**src/rtl/mem_arb_pkg.sv**
```systemverilog
// ============================================================================
// Module      : mem_arb_pkg
// Description : Shared types and default widths for the cacheline port arbiter.
// Revision    : 1.0 - initial release
// ============================================================================
`default_nettype none

package mem_arb_pkg;

    localparam int c_ADDR_WIDTH = 32;
    localparam int c_LINE_WIDTH = 256;

    typedef enum logic [1:0] {
        IDLE    = 2'd0,
        SERVE_I = 2'd1,
        SERVE_D = 2'd2
    } arb_state_t;

    typedef enum logic {
        OWNER_I = 1'b0,
        OWNER_D = 1'b1
    } owner_t;

endpackage

`default_nettype wire

```
**src/rtl/rr_pick2.sv**
```systemverilog
// ============================================================================
// Module      : rr_pick2
// Description : Two-way round-robin pick; on a tie the side that did not own
//               the port last time wins.
// Revision    : 1.0 - initial release
// ============================================================================
`default_nettype none

module rr_pick2
    import mem_arb_pkg::*;
(
    input  logic   i_pend_i,
    input  logic   i_pend_d,
    input  owner_t i_last_owner,
    output owner_t o_owner
);

    always_comb begin
        o_owner = OWNER_I;
        if (i_pend_i && i_pend_d) begin
            o_owner = (i_last_owner == OWNER_I) ? OWNER_D : OWNER_I;
        end else if (i_pend_d) begin
            o_owner = OWNER_D;
        end
    end

endmodule

`default_nettype wire

```
**src/rtl/mem_port_arbiter.sv**
```systemverilog
// ============================================================================
// Module      : mem_port_arbiter
// Description : Serialises I-side and D-side cacheline requests onto a single
//               registered memory port, holding one owner until mem_resp.
// Revision    : 1.0 - initial release
// ============================================================================
`default_nettype none

module mem_port_arbiter
    import mem_arb_pkg::*;
#(
    parameter int ADDR_WIDTH = c_ADDR_WIDTH,
    parameter int LINE_WIDTH = c_LINE_WIDTH
) (
    input  logic                  clk,
    input  logic                  rst,

    input  logic [ADDR_WIDTH-1:0] i_addr,
    input  logic                  i_read,
    input  logic                  i_write,
    input  logic [LINE_WIDTH-1:0] i_wdata,
    output logic [LINE_WIDTH-1:0] i_rdata,
    output logic                  i_resp,

    input  logic [ADDR_WIDTH-1:0] d_addr,
    input  logic                  d_read,
    input  logic                  d_write,
    input  logic [LINE_WIDTH-1:0] d_wdata,
    output logic [LINE_WIDTH-1:0] d_rdata,
    output logic                  d_resp,

    output logic [ADDR_WIDTH-1:0] mem_addr,
    output logic                  mem_read,
    output logic                  mem_write,
    output logic [LINE_WIDTH-1:0] mem_wdata,
    input  logic [LINE_WIDTH-1:0] mem_rdata,
    input  logic                  mem_resp
);

    arb_state_t            r_state;
    arb_state_t            w_state_nxt;
    owner_t                r_last_owner;
    owner_t                w_pick;
    logic                  w_pend_i;
    logic                  w_pend_d;
    logic                  w_grant;

    logic [ADDR_WIDTH-1:0] w_sel_addr;
    logic [LINE_WIDTH-1:0] w_sel_wdata;
    logic                  w_sel_write;
    logic                  w_sel_read;

    logic [ADDR_WIDTH-1:0] r_mem_addr;
    logic [LINE_WIDTH-1:0] r_mem_wdata;
    logic                  r_mem_read;
    logic                  r_mem_write;

    assign w_pend_i = i_read | i_write;
    assign w_pend_d = d_read | d_write;

    rr_pick2 u_pick (
        .i_pend_i     (w_pend_i),
        .i_pend_d     (w_pend_d),
        .i_last_owner (r_last_owner),
        .o_owner      (w_pick)
    );

    assign w_sel_addr  = (w_pick == OWNER_D) ? d_addr  : i_addr;
    assign w_sel_wdata = (w_pick == OWNER_D) ? d_wdata : i_wdata;
    assign w_sel_write = (w_pick == OWNER_D) ? d_write : i_write;
    // A side raising both strobes is a protocol error; the write is honoured.
    assign w_sel_read  = ((w_pick == OWNER_D) ? d_read : i_read) & ~w_sel_write;

    always_comb begin
        w_state_nxt = r_state;
        w_grant     = 1'b0;
        case (r_state)
            IDLE: begin
                if (w_pend_i || w_pend_d) begin
                    w_grant     = 1'b1;
                    w_state_nxt = (w_pick == OWNER_D) ? SERVE_D : SERVE_I;
                end
            end
            SERVE_I, SERVE_D: begin
                if (mem_resp) begin
                    w_state_nxt = IDLE;
                end
            end
            default: w_state_nxt = IDLE;
        endcase
    end

    always_ff @(posedge clk) begin
        if (rst) begin
            r_state      <= IDLE;
            r_last_owner <= OWNER_I;
            r_mem_addr   <= '0;
            r_mem_wdata  <= '0;
            r_mem_read   <= 1'b0;
            r_mem_write  <= 1'b0;
        end else begin
            r_state <= w_state_nxt;
            if (w_grant) begin
                r_last_owner <= w_pick;
                r_mem_addr   <= w_sel_addr;
                r_mem_wdata  <= w_sel_wdata;
                r_mem_read   <= w_sel_read;
                r_mem_write  <= w_sel_write;
            end else if ((r_state != IDLE) && mem_resp) begin
                r_mem_read  <= 1'b0;
                r_mem_write <= 1'b0;
            end
        end
    end

    assign mem_addr  = r_mem_addr;
    assign mem_wdata = r_mem_wdata;
    assign mem_read  = r_mem_read;
    assign mem_write = r_mem_write;

    // Responses are combinational so the owner sees completion in the resp cycle.
    assign i_resp  = mem_resp & (r_state == SERVE_I);
    assign d_resp  = mem_resp & (r_state == SERVE_D);
    assign i_rdata = mem_rdata;
    assign d_rdata = mem_rdata;

    a_i_rw_exclusive : assert property (@(posedge clk) disable iff (rst) !(i_read && i_write));
    a_d_rw_exclusive : assert property (@(posedge clk) disable iff (rst) !(d_read && d_write));

endmodule

`default_nettype wire

```
**config.mk**
```make
export PLATFORM = asap7
export DESIGN_NAME = mem_port_arbiter
export DESIGN_NICKNAME = d
export VERILOG_FILES = /design/src/rtl/mem_arb_pkg.sv /design/src/rtl/rr_pick2.sv /design/src/rtl/mem_port_arbiter.sv
export SDC_FILE = /design/constraint.sdc
export NUM_CORES = 1
export LEC_CHECK = 0
export BUFFER_PORTS_ARGS = -buffer_cell BUFx2_ASAP7_75t_R
export CAP_MARGIN = 0
export CORE_AREA = 1 1 55.2 55.4
export CORNER = TC
export DETAILED_ROUTE_END_ITERATION = 10
export DIE_AREA = 0 0 56.2 56.4
export HOLD_SLACK_MARGIN = 6.0
export PLACE_DENSITY = 0.4
export SYNTH_ARGS = -nofsm -noshare
export SYNTH_HDL_FRONTEND = slang
export SYNTH_HIERARCHICAL = 1
export SYNTH_MINIMUM_KEEP_SIZE = 0
export SYNTH_SLANG_ARGS = --single-unit
```
**constraint.sdc**
```tcl
# times in ps, capacitances in fF
create_clock -name clk -period 300 [get_ports clk]
set_input_delay 60 -clock clk [delete_from_list [all_inputs] [get_ports clk]]
set_output_delay 60 -clock clk [all_outputs]
set_load 2 [all_outputs]
```
==> results of run 1 <==
-- power by group through the flow --
| stage | clock network [W] | registers (W) | logic [W] |
|---|---|---|---|
| 2_1_floorplan | 0 | 0.00181 | 0.00175 |
| 3_3_place_gp | 0 | 0.00186 | 0.00234 |
| 3_5_place_dp | 0 | 0.00186 | 0.00233 |
| 4_1_cts | 0.00145 | 0.00182 | 0.00243 |
| 5_1_grt | 0.00149 | 0.00183 | 0.00253 |
| 6_report | 0.00142 | 0.00182 | 0.00237 |
-- final timing paths --
check | startpoint | end | cells past startpoint
worst min-delay path | rst | mem_read$_SDFFE_PP0P_ | 3
worst max-delay path | r_state[0]$_SDFFE_PP0P_ | i_resp | 4
worst min register to register | mem_read$_SDFFE_PP0P_ | mem_read$_SDFFE_PP0P_ | 2
worst max register to register | r_last_owner$_SDFFE_PP0P_ | mem_wdata[177]$_SDFFE_PP0P_ | 8
-- stage by stage --
stage / std cells / setup slack (ps)
CTS: 3683 / 0.733
global route: 3685 / -0.741
detailed placement: 3339 / -35.3
floorplan: 2438 / 38.0
finish: 3685 / 18.2
global placement: 3339 / -36.9
-- area by class of cell --
| cell class | instances | area share |
|---|---|---|
| Clock buffer | 34 | 0.0355 |
| Clock inverter | 4 | 0.00322 |
| Inverter | 296 | 0.0387 |
| Multi-Input combinational cell | 1177 | 0.330 |
| Sequential cell | 293 | 0.252 |
| Tap cell | 605 | 0.0520 |
| Timing Repair Buffer | 1276 | 0.289 |
-- tightest hold or removal path, delay by kind of cell --
kind / cells / cell delay [ps]
compound gates: 1 / 11
buf+inv: 2 / 43
-- layout by cell type (no fill, tap or decap) --
cell type and n:
OR3x1 3, OA21x2 3, CKINVDCx10 1, AND2x2 290
INVx4 2, INVx2 7, OR4x2 1, NAND3x2 1
DFFHQNx1 293, INVx1 287, CKINVDCx8 1, OAI22x1 2
BUFx10 6, INVx5 1, AOI21x1 4, AND3x1 4
BUFx16f 3, CKINVDCx5p33 1, BUFx6f 44, BUFx24 24
OR2x2 2, BUFx4f 4, BUFx2 1175, AND3x4 1
OA211x2 288, BUFx3 54, AO21x1 289, NAND2x1 289
-- metal layers --
| metal | vias to the layer above | share of wire | track usage |
|---|---|---|---|
| M1 | 8500 | - | - |
| M4 | 985 | 0.17 | 0.0555 |
| M2 | 12338 | 0.34 | 0.123 |
| M5 | 456 | 0.11 | 0.0420 |
| M3 | 1801 | 0.34 | 0.0993 |
| M7 | - | 0.00022 | 0 |
| M6 | 28 | 0.037 | 0.0238 |
-- kinds of logic (layout without fill, tap and decap cells) --
logic type	after synthesis	after routing	synth area share
AO/OA/AOI/OAI	586	586	0.227
AND/OR/NAND/NOR	591	591	0.197
flip-flops	293	293	0.324
buffers and inverters	968	1610	0.253
-- registers in the layout, indices dropped and copies added (netlist names) --
register / cells
r_state: 2
mem_wdata: 256
r_last_owner: 1
mem_addr: 32
mem_read: 1
mem_write: 1
-- what timing repair did --
| action | CTS | global route |
|---|---|---|
| pin swaps | 1 | 0 |
| endpoints found under the hold margin | 269 | 0 |
| setup buffers | 5 | 2 |
| hold buffers | 301 | 0 |
| gates resized for setup | 9 | 2 |
| setup endpoints to repair | 7 | 2 |
==> impl_metrics.yaml, run 1 <==
route:
  drc: 0
  wl_m2_um: 6260
  drtAntennaViolNets: 0
  drt_iter0_markers: 354
  wl_m3_um: 6280
  vias: 24108
  wl_per_cell_um: 5.01
  wl_um: 18500
  vias_per_cell: 6.54
  drt-pass1-iter-count: 4
  wl_m4_um: 3140
power_and_ir_drop:
  p_int_w: 0.00365
  powerDensity_nw_per_um2: 16600
  swShare: 0.350
  vdd_drop_max_v: 0.00678
  power.switching_w: 0.00196
  p_clk_frac: 0.254
  pwr-share-seq: 0.324
  leakagePower_nw: 294
  combPwrFrac: 0.422
  power_w: 0.00562
timing:
  hold_violations: 0
  tightest_slew_ps: 90.9
  slew_headroom: 0.716
  period_needed_ps: 282
  skew_ps: 8.72
  fmax_mhz: 3550
  setup_tns_ps: 0
  whs_ps: 24.8
  finalMaxSlewViolations: 0
  finalSetupViolations: 0
  post-route-period-util: 0.939
grt:
  grt_max_degree: 44
  grt_overflow: 0
  grt_pass1_vias: 21794
  grt_usage: 0.0660
  grt_pass1_wl_um: 22400
clock_tree:
  cts_buffers: 22
  cts_root_buffer: "BUFx16f"
  clk_pin_slew_ps: 14
  clockBufferDepth: 3
  htree_num_levels: 1
  cts_tree: "built"
  clkSinkCount: 293
  clock_latency_ps: 87
layout:
  fillers: 11563
  syn_to_final_growth_pct: 28.5
  multi_input_area_sq_um: 112
  fin_area_sq_um: 339
  seqCellArea_sq_um: 85.4
  final_util: 0.115
  final_nets: 3905
  antenna_cells: 0
  drive_gt1_frac: 0.620
floorplan:
  initial_core_util: 0.0898
  rows: 201
  die_w_um: 56.2
  ios: 1643
  die_h_um: 56.4
  core_area_sq_um: 2940
  die-area_sq_um: 3170
synth:
  ys_ff_latch: 293
  synth_top_area_cell: "DFFHQNx1"
  synth_commonest_cells: "BUFx2 (617), INVx1 (295), DFFHQNx1 (293)"
  synth_warnings: 33
  async_flop_share: 0
  synth_area_sq_um: 264
  synthFlopType: "DFFHQNx1"
  synth_top_area_frac: 0.324
  synth.most_common_cell: "BUFx2"
  ys_seq_area_frac: 0.324
  syn_inst: 2438
  syn_area_per_cell_sq_um: 0.108
  ys_types: 19
  synthTopCellsByArea: "DFFHQNx1 (32%), BUFx2 (17%), OA211x2 (13%), AND2x2 (9.6%), AO21x1 (9.6%)"
  syn_nets: 3277
placement:
  place.gp.congestion: 0.594
  port_buffers: 874
  dpl-instance-area_sq_um: 303
  dp_hpwl_um: 16200
setup_path:
  cp_slowest_cell: "DFFHQNx1"
  worstSetupPathType: "reg2out"
  r2r_slack_ps: 21
  max_stage_delay_ps: 54
  cp_top_family: "buffers and inverters"
  crit_chain: "BUFx3, INVx2, AND3x1, BUFx6f"
  cp-end-kind: "output port"
  cp.required_ps: 240
  cp_num_buf_inv: 3
  cp.arrival_ps: 222
  start_kind: "flop"
  cp_max_fo: 3
run:
  drv_cap: 0
worst_hold_path:
  hold_path_class: "in2reg"
status:
  status: "finished, final reports clean"
(Power assumes the default switching activity.)
==> run 2: changes to the inputs <==
GPL_TIMING_DRIVEN = 0   (was not set)
==> run 2 against run 1 <==
The run now ends with negative setup slack unresolved. Global-route usage rose by 1.0 points. Clock skew rose by 6.1 ps. Wire length increased by 16%. Non-clock buffer count grew 1122. Die area stayed put. Setup slack worse by 24 ps. Count of clock-buffer cells in the layout is 2 lower. Critical path depth increased by 7. Core utilization up 3.0 points. Cell count rose by 30%. Fmax down 8.0%. Worst hold slack improved by 2.4 ps. Largest power group unchanged.
==> impl_metrics.yaml, run 2 (synthesis results as in run 1) <==
status:
  failed_checks: "negative setup slack"
  status: "finished, violations left"
setup_path:
  max_stage_delay_ps: 62
  crit_chain: "BUFx6f, BUFx6f, NAND3x2, BUFx6f, BUFx12f, BUFx12f, BUFx3, BUFx12f, BUFx12f, NAND2x1, OA211x2"
  cp.required_ps: 385
  cpMostUsedCell: "BUFx12f"
  worstSetupPathType: "reg2reg"
  cp_max_fo: 5
  start_kind: "flop"
  cp_slowest_cell: "DFFHQNx2"
  cp.arrival_ps: 391
  cp-end-kind: "flop"
timing:
  whs_ps: 27.2
  post-route-period-util: 1.02
  slew_headroom: 0.714
  tightest_slew_ps: 91.5
  finalWorstSetupSlack_ps: -6.13
  finalSetupViolations: 25
  setup_tns_ps: -79.6
  skew_ps: 14.9
  hold_violations: 0
  fmax_mhz: 3270
  period_needed_ps: 306
  finalMaxSlewViolations: 0
  grt_setup_unrepaired: "yes"
placement:
  port_buffers: 1386
  dp_hpwl_um: 19300
  dp_slack_ps: -105
  place.gp.congestion: 0.679
clock_tree:
  cts_tree: "built"
  clock_latency_ps: 90
  clk_pin_slew_ps: 15
  clkSinkCount: 293
  cts_buffers: 21
  cts_root_buffer: "BUFx16f"
  clockBufferDepth: 3
  htree_num_levels: 1
floorplan:
  rows: 201
  core_area_sq_um: 2940
  initial_core_util: 0.0898
  die-area_sq_um: 3170
  die_h_um: 56.4
  die_w_um: 56.2
  ios: 1643
power_and_ir_drop:
  vdd_drop_max_v: 0.00626
  powerDensity_nw_per_um2: 14500
  power_w: 0.00621
  leakagePower_nw: 386
layout:
  fillers: 12268
  drive_gt1_frac: 0.722
  multi_input_area_sq_um: 112
  syn_to_final_growth_pct: 62.3
  final_common_cell: "BUFx2"
  final_nets: 5026
  seqCellArea_sq_um: 85.5
  antenna_cells: 0
  largest_reg_flops: 256
  final_cell_mix: "BUFx2 (2246), INVx1 (292), DFFHQNx1 (291)"
grt:
  grt_pass1_vias: 27228
  grt_max_degree: 20
  grt_usage: 0.0762
  grt_pass1_wl_um: 26000
  grt_overflow: 0
route:
  drc: 0
  wl_per_cell_um: 4.47
  drt-pass1-iter-count: 4
  wl_um: 21500
  vias: 29791
  drt_iter0_markers: 414
  vias_per_cell: 6.20
  drtAntennaViolNets: 0
worst_hold_path:
  hold_path_class: "in2reg"
run:
  drv_cap: 0
-- run 2: path summary, 6_finish.rpt --
path	depth (start not counted)	to	slack [ps]	start
setup / recovery	11	mem_wdata[1]$_SDFFE_PP0P_	-6	r_state[1]$_SDFFE_PP0P_
hold / removal	3	mem_addr[6]$_SDFFE_PP0P_	27	i_addr[6]
setup reg to reg	11	mem_wdata[1]$_SDFFE_PP0P_	-6	r_state[1]$_SDFFE_PP0P_
hold reg to reg	2	mem_wdata[70]$_SDFFE_PP0P_	82	mem_wdata[70]$_SDFFE_PP0P_
-- run 2: metal layers --
layer  share of wire  GRT usage  routed length [um]
M2              0.36      0.152                7750
M3              0.36      0.120                7760
M4              0.17     0.0646                3590
M5              0.11     0.0435                2270
M6            0.0062    0.00449                 133
M7          0.000047          0                   1
-- run 2: metrics by stage --
step	instances	utilization	area, sq um
after floorplan	2438	-	264
after global placement	4429	0.130	383
after detailed placement	4429	0.130	383
after CTS	4762	0.142	418
after global routing	4806	0.146	428
final	4806	0.146	428
-- run 2: final cells by class --
class                           instances  share of cell area
Multi-Input combinational cell       1177               0.262
Buffer                                670               0.136
Inverter                              296              0.0304
Tap cell                              605              0.0412
Timing Repair Buffer                 1728               0.305
Sequential cell                       293               0.200
Clock inverter                          5             0.00225
Clock buffer                           32              0.0237
-- run 2: report_power, final --
group | switching, W | internal (W)
Sequential | 0.000198 | 0.00161
Clock | 0.000498 | 0.000753
Combinational | 0.00155 | 0.00161
Total | 0.00224 | 0.00397
-- run 2: repair_timing --
| item | CTS | global route |
|---|---|---|
| resized for setup | 70 | 104 |
| hold endpoints to repair | 252 | 0 |
| pin swaps | 12 | 24 |
| cloned | 2 | 13 |
| setup buffers | 11 | 32 |
| hold buffers | 284 | 0 |
| setup endpoints to repair | 292 | 226 |
-- run 2: critical path, delay by kind of cell, from the launching register on --
| family | cells | cell delay (ps) |
|---|---|---|
| buffers and inverters | 8 | 166 |
| AND/OR/NAND/NOR | 2 | 21 |
| AO/OA/AOI/OAI | 1 | 35 |
| flip-flops | 1 | 62 |
